**src/rtl/core101_adder_pkg.sv**
```systemverilog
// Shared constants and width helpers for the core101 pipelined adder family.
package core101_adder_pkg;

   localparam logic ADDER_OP_ADD = 1'b0;
   localparam logic ADDER_OP_SUB = 1'b1;

   localparam int unsigned DEF_DATA_WIDTH = 64;
   localparam int unsigned DEF_STAGES     = 4;

   function automatic int unsigned seg_w(input int unsigned dw, input int unsigned st);
      return (st == 0) ? dw : dw / st;
   endfunction

   // Segment offset of stage k's operand skew slot (stage k holds n-1-k segments).
   function automatic int unsigned skew_off(input int unsigned k, input int unsigned n);
      int unsigned acc;
      acc = 0;
      for (int unsigned i = 0; i < k; i++) acc += n - 1 - i;
      return acc;
   endfunction

   // Segment offset of stage k's result deskew slot (stage k holds k segments).
   function automatic int unsigned desk_off(input int unsigned k);
      int unsigned acc;
      acc = 0;
      for (int unsigned i = 1; i < k; i++) acc += i;
      return acc;
   endfunction

endpackage

```
**src/rtl/adder_segment.sv**
```systemverilog
// One registered carry segment: sum and carry-out captured when enabled.
module adder_segment #(
   parameter int unsigned SEG_W = 16
) (
   input  logic             clock_in,
   input  logic             reset_n_in,
   input  logic             i_en,
   input  logic [SEG_W-1:0] i_a,
   input  logic [SEG_W-1:0] i_b,
   input  logic             i_cin,
   output logic [SEG_W-1:0] o_sum,
   output logic             o_cout
);

   logic [SEG_W:0]   w_full;
   logic [SEG_W-1:0] r_sum;
   logic             r_cout;

   assign w_full = {1'b0, i_a} + {1'b0, i_b} + (SEG_W+1)'(i_cin);

   always_ff @(posedge clock_in or negedge reset_n_in) begin
      if (!reset_n_in) begin
         r_sum  <= '0;
         r_cout <= 1'b0;
      end else if (i_en) begin
         r_sum  <= w_full[SEG_W-1:0];
         r_cout <= w_full[SEG_W];
      end
   end

   assign o_sum  = r_sum;
   assign o_cout = r_cout;

endmodule

```
**src/rtl/pipelined_adder.sv**
```systemverilog
// Lockstep STAGES-deep segmented add/sub with valid/ready on both sides.
// Optional signed-overflow output enabled by defining PIPELINED_ADDER_OVF_EN.
module pipelined_adder
   import core101_adder_pkg::*;
#(
   parameter int unsigned DATA_WIDTH = DEF_DATA_WIDTH,
   parameter int unsigned STAGES     = DEF_STAGES
) (
   input  logic                  clock_in,
   input  logic                  reset_n_in,
   input  logic                  adder_valid_in,
   output logic                  adder_ready_out,
   input  logic [DATA_WIDTH-1:0] adder_A_data_in,
   input  logic [DATA_WIDTH-1:0] adder_B_data_in,
   input  logic                  adder_sub_in,
   input  logic                  adder_carry_in,
   output logic                  adder_valid_out,
   input  logic                  adder_ready_in,
   output logic [DATA_WIDTH-1:0] adder_data_out,
   output logic                  adder_carry_out
`ifdef PIPELINED_ADDER_OVF_EN
   ,
   output logic                  adder_overflow_out
`endif
);

   localparam int unsigned SEG_W = seg_w(DATA_WIDTH, STAGES);
   localparam int unsigned TRI   = STAGES * (STAGES - 1) / 2;
   localparam int unsigned SK_W  = (TRI == 0) ? SEG_W : TRI * SEG_W;

   if (STAGES == 0 || (DATA_WIDTH % STAGES) != 0) begin : g_bad_param
      $error("pipelined_adder: DATA_WIDTH must be a nonzero multiple of STAGES");
   end

   logic                  w_adv;
   logic [DATA_WIDTH-1:0] w_b_eff;
   logic                  w_cin0;
   logic [STAGES-1:0]     r_vld;
   logic [SEG_W-1:0]      w_seg_a [STAGES];
   logic [SEG_W-1:0]      w_seg_b [STAGES];
   logic [STAGES-1:0]     w_seg_ci;
   logic [SEG_W-1:0]      w_sum   [STAGES];
   logic [STAGES-1:0]     w_co;
   logic [SK_W-1:0]       r_skew_a, r_skew_b, r_desk;
   logic [SK_W-1:0]       w_skew_a_nxt, w_skew_b_nxt, w_desk_nxt;

   assign w_adv           = !adder_valid_out || adder_ready_in;
   assign adder_ready_out = w_adv;
   assign adder_valid_out = r_vld[STAGES-1];
   assign w_b_eff         = (adder_sub_in == ADDER_OP_SUB) ? ~adder_B_data_in : adder_B_data_in;
   assign w_cin0          = (adder_sub_in == ADDER_OP_SUB) ? 1'b1 : adder_carry_in;

   for (genvar k = 0; k < STAGES; k++) begin : g_stage
      localparam int unsigned UP = STAGES - 1 - k;

      if (k == 0) begin : g_first
         assign w_seg_a[k]  = adder_A_data_in[SEG_W-1:0];
         assign w_seg_b[k]  = w_b_eff[SEG_W-1:0];
         assign w_seg_ci[k] = w_cin0;
      end else begin : g_next
         localparam int unsigned OP = skew_off(k - 1, STAGES) * SEG_W;
         assign w_seg_a[k]  = r_skew_a[OP +: SEG_W];
         assign w_seg_b[k]  = r_skew_b[OP +: SEG_W];
         assign w_seg_ci[k] = w_co[k-1];
      end

      // Upper operand segments wait in skew slots until their stage is reached.
      if (UP > 0) begin : g_skew
         localparam int unsigned OS = skew_off(k, STAGES) * SEG_W;
         if (k == 0) begin : g_load
            assign w_skew_a_nxt[OS +: UP*SEG_W] = adder_A_data_in[DATA_WIDTH-1:SEG_W];
            assign w_skew_b_nxt[OS +: UP*SEG_W] = w_b_eff[DATA_WIDTH-1:SEG_W];
         end else begin : g_shift
            localparam int unsigned OP = skew_off(k - 1, STAGES) * SEG_W;
            assign w_skew_a_nxt[OS +: UP*SEG_W] = r_skew_a[OP+SEG_W +: UP*SEG_W];
            assign w_skew_b_nxt[OS +: UP*SEG_W] = r_skew_b[OP+SEG_W +: UP*SEG_W];
         end
      end

      // Finished lower result segments ride along in deskew slots.
      if (k == 1) begin : g_desk_first
         assign w_desk_nxt[desk_off(1)*SEG_W +: SEG_W] = w_sum[0];
      end else if (k > 1) begin : g_desk_shift
         assign w_desk_nxt[desk_off(k)*SEG_W +: k*SEG_W] =
            {w_sum[k-1], r_desk[desk_off(k-1)*SEG_W +: (k-1)*SEG_W]};
      end

      adder_segment #(.SEG_W(SEG_W)) u_seg (
         .clock_in   (clock_in),
         .reset_n_in (reset_n_in),
         .i_en       (w_adv),
         .i_a        (w_seg_a[k]),
         .i_b        (w_seg_b[k]),
         .i_cin      (w_seg_ci[k]),
         .o_sum      (w_sum[k]),
         .o_cout     (w_co[k])
      );
   end

   if (STAGES == 1) begin : g_out_single
      assign w_skew_a_nxt   = '0;
      assign w_skew_b_nxt   = '0;
      assign w_desk_nxt     = '0;
      assign adder_data_out = w_sum[0];
   end else begin : g_out_multi
      assign adder_data_out = {w_sum[STAGES-1],
                               r_desk[desk_off(STAGES-1)*SEG_W +: (STAGES-1)*SEG_W]};
   end

   assign adder_carry_out = w_co[STAGES-1];

   always_ff @(posedge clock_in or negedge reset_n_in) begin
      if (!reset_n_in) begin
         r_vld    <= '0;
         r_skew_a <= '0;
         r_skew_b <= '0;
         r_desk   <= '0;
      end else if (w_adv) begin
         r_vld    <= STAGES'({r_vld, adder_valid_in});
         r_skew_a <= w_skew_a_nxt;
         r_skew_b <= w_skew_b_nxt;
         r_desk   <= w_desk_nxt;
      end
   end

`ifdef PIPELINED_ADDER_OVF_EN
   // Carry into the MSB is recovered as a^b^sum at that bit.
   logic r_msb_x;

   always_ff @(posedge clock_in or negedge reset_n_in) begin
      if (!reset_n_in) begin
         r_msb_x <= 1'b0;
      end else if (w_adv) begin
         r_msb_x <= w_seg_a[STAGES-1][SEG_W-1] ^ w_seg_b[STAGES-1][SEG_W-1];
      end
   end

   assign adder_overflow_out = r_msb_x ^ w_sum[STAGES-1][SEG_W-1] ^ w_co[STAGES-1];
`endif

endmodule

```
**config.mk**
```make
export PLATFORM = ihp-sg13g2
export DESIGN_NAME = pipelined_adder
export DESIGN_NICKNAME = d
export VERILOG_FILES = /design/src/rtl/core101_adder_pkg.sv /design/src/rtl/adder_segment.sv /design/src/rtl/pipelined_adder.sv
export SDC_FILE = /design/constraint.sdc
export NUM_CORES = 1
export LEC_CHECK = 0
export BUFFER_PORTS_ARGS = -buffer_cell sg13g2_buf_2
export CAP_MARGIN = 30
export CORE_ASPECT_RATIO = 1.2
export CORE_MARGIN = 20
export CORE_UTILIZATION = 53
export CTS_CLUSTER_SIZE = 6
export DETAILED_ROUTE_END_ITERATION = 6
export GPL_ROUTABILITY_DRIVEN = 1
export PLACE_DENSITY = 0.76
export SLEW_MARGIN = 20
export SYNTH_ARGS = -nofsm -noshare
export SYNTH_HDL_FRONTEND = slang
export SYNTH_HIERARCHICAL = 1
export SYNTH_SLANG_ARGS = --single-unit
export TNS_END_PERCENT = 1
```
**constraint.sdc**
```tcl
create_clock -name clock_in -period 2.8 [get_ports clock_in]
set_clock_uncertainty 0.2 [all_clocks]
set_input_delay 0.84 -clock clock_in [delete_from_list [all_inputs] [get_ports clock_in]]
set_output_delay 0.84 -clock clock_in [all_outputs]
set_load 0.01 [all_outputs]
```
Yosys cells after proc, flatten, opt, wreduce, memory -nomap -nowiden --
Cells that the tools add are included.
Word-level totals: memory bits (writable) 0, bits in registers 360, logic and storage cells 25, output and inout port bits 67, bits of input ports 134, bits in latches 0, bits in read-only memories 0, memories 0
Cells by class: shifts and indexed selects 0, magnitude comparators 0, multiply operators 0, bitwise operators 1, equality and inequality tests 0, add/sub/neg operators 8, mux-type cells 2, reductions and logical operators 2, div/mod/pow operators 0
Operators with widths (number):
- adder 16 x 16 -> 17 bit | 4
- adder 17 x 1 -> 17 bit | 4
- two-way mux 64 bit | 1
- NOT 64 bit | 1
- zero test 1 bit | 1
- logical OR 1 bit | 1
- two-way mux 1 bit | 1

Depth between registers and ports, before layout --
Gate-level depths: netlist of the first run.
word-level depth 4, gate-level depth with buffers 13, gate-level depth less buffers 10

Modules after synthesis --
The synthesis of the first run kept the hierarchy.
By module, submodules not included:
- pipelined_adder | area each 22473.2 µm², times used 1, cells each 739, seq. area each 14304.7 µm²
- adder_segment | area each 2583.6 µm², times used 4, cells each 183, seq. area each 832.8 µm²

Least setup slack after synthesis of the first run --
No wires, ideal clock.
path type input to register, start point in adder_sub_in, end point reg g_stage[0].u_seg.r_sum[14], library setup time 128 ps, path buffers 3, stages 12, required time 2472 ps, arrival time 2696 ps, slack -224 ps, cells stage by stage buf_2 -> buf_4 -> buf_8 -> xor2_1 -> xnor2_1 -> nor2_1 -> a221oi_1 -> a221oi_1 -> or4_1 -> a221oi_1 -> xnor2_1 -> a21oi_1
Between the ends: word-level cells in the longest chain between the ends 3, elaborated cells on any way between the ends 4, those cells by class add/sub: 2; mux: 2
Ends and longest elaborated chain:
- start: declaration | RTL line pipelined_adder.sv:15 | input logic adder_sub_in,
- two-way mux 64 bit | RTL line pipelined_adder.sv:50 | assign w_b_eff = (adder_sub_in == ADDER_OP_SUB) ? ~adder_B_data_in : adder_B_data_in;
- net w_b_eff[7] | RTL line pipelined_adder.sv:36 | logic [DATA_WIDTH-1:0] w_b_eff;
- adder 16 x 16 -> 17 bit | RTL line adder_segment.sv:19 | assign w_full = {1'b0, i_a} + {1'b0, i_b} + (SEG_W+1)'(i_cin);
- adder 17 x 1 -> 17 bit | RTL line adder_segment.sv:19
- end signal: assignment | RTL line adder_segment.sv:26 | r_sum <= w_full[SEG_W-1:0];
- end: declaration | RTL line adder_segment.sv:16 | logic [SEG_W-1:0] r_sum;
The timed path passes the listed nets, and every way through them passes these cells. A chain may end at the register's enable or synchronous reset.

Worst setup path after layout of the first run --
Ends and elaborated chain as after synthesis.

==> results of run 1 <==
## flip-flops by register name, summed over array words and instances, names as in the netlist
signal,count
r_desk,96
r_skew_a,96
r_skew_b,96
g_stage.u_seg/o_sum,64
g_stage.u_seg/o_cout,4
r_vld,4
## cells in the mapped netlist
cell | instances | area (sq um)
a21o_1 | 12 | 152
a21oi_1 | 64 | 581
a21oi_2 | 4 | 58.1
a221oi_1 | 36 | 523
a22oi_1 | 8 | 86.8
and2_1 | 20 | 181
and4_1 | 4 | 58.1
buf_1 | 60 | 435
buf_16 | 30 | 1360
buf_2 | 1 | 9.07
buf_4 | 3 | 43.5
buf_8 | 7 | 165
dfrbpq_1 | 360 | 17600
inv_1 | 36 | 196
mux2_1 | 327 | 5930
nand2_1 | 64 | 464
nand2b_1 | 1 | 9.07
nand2b_2 | 1 | 14.5
nand3_1 | 24 | 218
nand4_1 | 4 | 43.5
nor2_1 | 88 | 639
nor2b_1 | 8 | 72.6
nor3_1 | 16 | 145
nor4_1 | 8 | 87.1
o21ai_1 | 68 | 617
or2_1 | 9 | 81.6
or3_1 | 12 | 152
or3_2 | 4 | 58.1
or4_1 | 4 | 58.1
xnor2_1 | 100 | 1450
xor2_1 | 88 | 1280
## routing by layer
metal	GRT usage, %	vias up	share of wire (%)
Metal5	0	-	0
Metal4	0.0465	0	1.6
Metal3	12.4	155	42
Metal2	21.0	5186	56
Metal1	-	6164	-
## power breakdown
part           total, W  internal (W)  switching (W)
logic           0.00551       0.00313        0.00237
clock network   0.00588       0.00417        0.00172
registers        0.0112        0.0101        0.00113
total            0.0226        0.0174        0.00522
## critical path: stages
cell and delay (ns):
buf_2 0.08, buf_4 0.09, xor2_1 0.12, buf_1 0.11, nor3_1 0.14, a221oi_1 0.06
buf_1 0.11, a221oi_1 0.24, a221oi_1 0.18, or4_1 0.26, a221oi_1 0.28, xnor2_1 0.16
a21oi_1 0.09
## kinds of logic (layout without fill, tap and decap cells)
kind of cell,Yosys count,count (layout),share of synthesized area [%]
and+or+nand+nor,267,267,6.96
buffers and inverters,137,507,6.74
DFF,360,360,53.8
xor gates and xnor gates,188,188,8.32
AOI/OAI and AO/OA,192,192,6.15
muxes,327,327,18.1
## cell type report
class,instances,area [sq um]
fill,2806,23100
sequential,360,17600
multi-input combinational,974,13000
clock buffer,81,3650
timing repair buffer,390,3280
inverter,36,196
## final timing paths
kind	start	end	slack (ns)	cells after the start
max in group asynchronous	reset_n_in	r_desk[50]	1.24	4
min	r_vld[2]	r_vld[3]	0.09	1
max reg2reg	r_skew_b[0]	g_stage[1].u_seg/o_sum[14]	0.38	9
min reg2reg	r_vld[2]	r_vld[3]	0.09	1
min in group asynchronous	reset_n_in	r_skew_a[20]	0.65	2
max	adder_sub_in	g_stage[0].u_seg/o_sum[14]	0.11	13
## per-stage QoR
stage	hold slack [ns]	instance area, sq um	worst slack, ns	TNS (ns)
2_1_floorplan	0.0626	32900	-0.117	-0.295
3_3_place_gp	0.0777	34100	-0.148	-0.423
3_5_place_dp	0.0807	34100	-0.267	-0.923
4_1_cts	0.0835	37700	0.162	0
5_1_grt	0.0965	37700	0.00927	0
6_report	0.0853	37700	0.108	0
==> flow_metrics.env, run 1 <==
export IMPL_drc=0
export IMPL_nWellTaps=0
export IMPL_maxCapViolations=0
export IMPL_io_buffers=200
export IMPL_fmax_mhz=371
export IMPL_worst_ep_arrival_time_ns=2.76
export IMPL_drive_gt1_share_pct=16.5
export IMPL_syn2layout_area_growth_pct=15.0
export IMPL_worstSetupStartpointType="input port"
export IMPL_syn_nets=1605
export IMPL_cts_root_buf="buf_8"
export IMPL_hpwl_microns=39800
export IMPL_clk_pin_slew_worst_paths_ns=0.02
export IMPL_antenna_found_initial=0
export IMPL_drv_fanout=1
export IMPL_status="finished, violations left"
export IMPL_min_period_ns=2.69
export IMPL_vias=11500
export IMPL_grt_pass1_vias=12200
export IMPL_leakage_nw=1770
export IMPL_dp_cells=1760
export IMPL_rows=71
export IMPL_layout_commonest_cell="dfrbpq_1"
export IMPL_tightestPinTransition_ns=0.534
export IMPL_finalCritPeriodShare_pct=96.2
export IMPL_metal4_length_microns=812
export IMPL_cts_path_max_buffers=3
export IMPL_slew_viol_final=0
export IMPL_numClockSinks=360
export IMPL_ys_seq_elements=360
export IMPL_drt_wl_total_microns=52000
export IMPL_dr_pass1_iters=5
export IMPL_start_util_pct=54.0
export IMPL_final_nets=1973
export IMPL_violations="max-fanout violations"
export IMPL_cts_buffers=77
export IMPL_synth_area_sq_um=32800
export IMPL_dieArea_sq_um=83500
export IMPL_final_cells=1841
export IMPL_setup_viol=0
export IMPL_synth_seq_area_share_pct=53.8
export IMPL_required_ns=2.87
export IMPL_grt_max_degree=17
export IMPL_die_h_microns=313
export IMPL_wl_metal2_microns=29200
export IMPL_route_metal3_wl_microns=21900
export IMPL_antenna_left=0
export IMPL_antennaDiodeCount=0
export IMPL_slew_headroom_pct=78.7
export IMPL_postCtsHoldBufs=0
export IMPL_synth_cell_type_count=31
export IMPL_cp_max_fo=4
export IMPL_critPathKind="input port to register"
export IMPL_mostFrequentLayoutCells="360 x dfrbpq_1, 327 x mux2_1, 207 x buf_2"
export IMPL_crit_path_end_kind="register"
export IMPL_cts_setup_buffers=0
export IMPL_cts_tree="built"
export IMPL_synth_cells=1471
export IMPL_htree_levels=4
export IMPL_die_w_microns=267
export IMPL_core_area_sq_um=60800
export IMPL_synth_avg_cell_area_sq_um=22.3
export IMPL_gp_congestion=0.534
export IMPL_min_path_type="register to register"
export IMPL_clk_latency_ns=0.40
export IMPL_hold_viol_final=0
export IMPL_yosysWarnings=7
export IMPL_postLayoutCoreUtil_pct=62.1
export IMPL_overflow=0
export IMPL_pin_count=201
export IMPL_cellPowerDensity_nw_per_um2=599
export IMPL_vdd_drop_max_uv=8530
export IMPL_drt_first_iter_violations=421
export IMPL_cts_repair_resized=0
export IMPL_avgRoutedWirePerCell_microns=28.2
export IMPL_rsz0062_at_grt="no"
export IMPL_finalPower_w=0.0226
export IMPL_grt_usage_pct=8.12
export IMPL_grt_pass1_wl_microns=81600
export IMPL_vias_per_cell=6.25
Note: power is estimated with default switching activity, not from simulation.
==> run 2: changes to the inputs <==
ABC_AREA = 1   (was default)
==> flow_metrics.env, run 2 <==
export IMPL_status="finished, violations left"
export IMPL_violations="max-fanout violations"
export IMPL_start_util_pct=54.4
export IMPL_crit_chain="buf_2 -> xor2_1 -> nor2_2 -> o21ai_1 -> nand2_1 -> nand2_2 -> nand2_2 -> nand2_2 -> nand2_2 -> nand2_2 -> nand3_1 -> nand2_2 -> nand2_2 -> nand2_2 -> nand2_2 -> nand2_2 -> nand2_2 -> nand2_2 -> nand2_2 -> nand3_1 -> nand2_2 -> nand2_1 -> nand3_1 -> nand2_1"
export IMPL_grt_usage_pct=8.71
export IMPL_post_synth_top_count_cell="nand2_1"
export IMPL_critPathKind="input port to register"
export IMPL_synth_top_area_share_pct=54.4
export IMPL_reg2reg_depth=20
export IMPL_switching_share_pct=25.0
export IMPL_drt_wl_total_microns=54800
export IMPL_drive_gt1_share_pct=16.8
export IMPL_rsz0062_at_grt="no"
export IMPL_reg_top3="r_desk x96, r_skew_a x96, r_skew_b x96"
export IMPL_synthTopCellsByCount="499 x nand2_1, 360 x dfrbpq_1, 270 x inv_1"
export IMPL_pwr_share_clk_pct=27.0
export IMPL_vdd_drop_max_uv=24100
export IMPL_cts_repair_resized=0
export IMPL_layout_commonest_cell="nand2_1"
export IMPL_clk_pin_slew_worst_paths_ns=0.02
export IMPL_cp_max_fo=7
export IMPL_setup_tns_ns=0
export IMPL_wl_metal2_microns=32000
export IMPL_io_buffers=200
export IMPL_final_cells=2425
export IMPL_crit_path_end_kind="register"
export IMPL_numClockSinks=360
export IMPL_die_w_microns=266
export IMPL_drt_first_iter_violations=748
export IMPL_crit_top_cell="nand2_2"
export IMPL_slew_viol_final=0
export IMPL_grt_pass1_wl_microns=87500
export IMPL_cts_root_buf="buf_8"
export IMPL_crit_path_top_delay_cell="xor2_1"
export IMPL_p_seq_share_pct=50.0
export IMPL_leakage_nw=1660
export IMPL_worst_ep_arrival_time_ns=2.46
export IMPL_htree_levels=4
export IMPL_synth_cells=2059
export IMPL_vias_per_cell=5.61
export IMPL_cellPowerDensity_nw_per_um2=580
export IMPL_avgRoutedWirePerCell_microns=22.6
export IMPL_hpwl_microns=41700
export IMPL_fmax_mhz=419
export IMPL_cpPeakStageDelay_ns=0.18
export IMPL_syn2layout_area_growth_pct=16.0
export IMPL_finalPower_w=0.0218
export IMPL_syn_nets=2193
export IMPL_grt_pass1_vias=13700
export IMPL_internal_power_w=0.0163
export IMPL_min_to="r_skew_b[79]"
export IMPL_maxCapViolations=0
export IMPL_metal4_length_microns=1400
export IMPL_synth_seq_area_share_pct=54.4
export IMPL_min_period_ns=2.39
export IMPL_min_path_type="register to register"
export IMPL_die_h_microns=311
export IMPL_tightestPinTransition_ns=0.242
export IMPL_pin_count=201
export IMPL_cp_top_family="simple AND/OR/NAND/NOR gates"
export IMPL_mostFrequentLayoutCells="499 x nand2_1, 360 x dfrbpq_1, 270 x inv_1"
export IMPL_route_metal3_wl_microns=21400
export IMPL_worstSetupStartpointType="input port"
export IMPL_gp_congestion=0.519
export IMPL_min_from="r_skew_b[47]"
export IMPL_synthFlopType="dfrbpq_1"
export IMPL_postCtsHoldBufs=0
export IMPL_ys_seq_elements=360
export IMPL_drc=0
export IMPL_finalCritPeriodShare_pct=85.2
export IMPL_final_nets=2557
export IMPL_p_switching_w=0.00546
export IMPL_clk_latency_ns=0.39
export IMPL_dr_pass1_iters=5
export IMPL_rows=70
export IMPL_antenna_found_initial=0
export IMPL_postLayoutCoreUtil_pct=63.1
export IMPL_nWellTaps=0
export IMPL_cts_path_max_buffers=3
export IMPL_synth_top_cell_by_area="dfrbpq_1"
export IMPL_core_area_sq_um=59600
export IMPL_synth_cell_type_count=23
export IMPL_drv_fanout=1
export IMPL_min_path_cells=2
export IMPL_vias=13600
export IMPL_dieArea_sq_um=82600
export IMPL_r2r_end="g_stage[3].u_seg/o_sum[14]"
export IMPL_cts_setup_buffers=0
export IMPL_combPwrFrac_pct=23.0
export IMPL_path_buf_inv=1
export IMPL_reg2reg_slack_ns=0.88
export IMPL_setup_viol=0
export IMPL_synth_area_top_cells="dfrbpq_1 54%, nand2_1 11%, o21ai_1 5.1%, inv_1 4.5%, nor2_1 3.9%"
export IMPL_grt_max_degree=17
export IMPL_overflow=0
export IMPL_antenna_left=0
export IMPL_required_ns=2.87
export IMPL_crit_start="adder_sub_in"
export IMPL_yosysWarnings=7
export IMPL_critical_path_cell_count=24
export IMPL_synth_avg_cell_area_sq_um=15.7
export IMPL_cts_tree="built"
export IMPL_dp_cells=2344
export IMPL_rr_startpoint="g_stage[2].u_seg/o_cout"
export IMPL_antennaDiodeCount=0
export IMPL_cts_buffers=77
export IMPL_slew_headroom_pct=90.3
export IMPL_hold_viol_final=0
export IMPL_synth_area_sq_um=32400
-- run 2: cell type report --
type | count | area [sq um]
clock buffers | 81 | 3650
fillers | 2921 | 22000
inverters | 277 | 1540
multi-input cells | 1281 | 11200
flip-flops and latches | 360 | 17600
repair buffers | 426 | 3540
-- run 2: cell families after synthesis --
group / count (synthesis) / share of synthesized area (%)
flops: 360 / 54.4
compound gates: 343 / 10.3
simple gates: 850 / 20.4
buf+inv: 418 / 11.0
xor+xnor: 88 / 3.94
-- run 2: worst max path at each step --
stage / end / slack, ns
2_1_floorplan: g_stage[0].u_seg/o_cout / 0.13
3_3_place_gp: g_stage[0].u_seg/o_sum[15] / 0.09
3_5_place_dp: g_stage[0].u_seg/o_cout / 0.01
4_1_cts: g_stage[0].u_seg/o_cout / 0.44
5_1_grt: g_stage[0].u_seg/o_cout / 0.26
6_report: g_stage[0].u_seg/o_cout / 0.41
-- run 2: per-layer routing --
metal	global-route usage, %	part of all wire [%]	vias to the layer above
Metal1	-	-	7367
Metal3	12.4	39	201
Metal2	23.2	58	6032
Metal5	0	0	-
Metal4	0.185	2.6	0
-- run 2: through the flow --
step	area [sq um]	hold slack, ns	setup WS, ns
final	37600	0.0821	0.415
after global routing	37600	0.0904	0.264
after CTS	37600	0.0653	0.437
after detailed placement	33900	0.0761	0.00967
after global placement	33900	0.0740	0.0884
after floorplan	32400	0.0668	0.131
-- run 2: worst min-delay path, stage by stage, from the launching register on --
cell	delay, ns
dfrbpq_1	0.17
nand2_1	0.04
o21ai_1	0.04
-- run 2: power by group through the flow --
| stage | registers [W] | clock network, W | logic (W) |
|---|---|---|---|
| global route | 0.0111 | 0.00614 | 0.00568 |
| CTS | 0.0109 | 0.00593 | 0.00506 |
| finish | 0.0109 | 0.00588 | 0.00502 |
| detailed placement | 0.0109 | 0 | 0.00498 |
| global placement | 0.0109 | 0 | 0.00478 |
| floorplan | 0.0107 | 0 | 0.00406 |
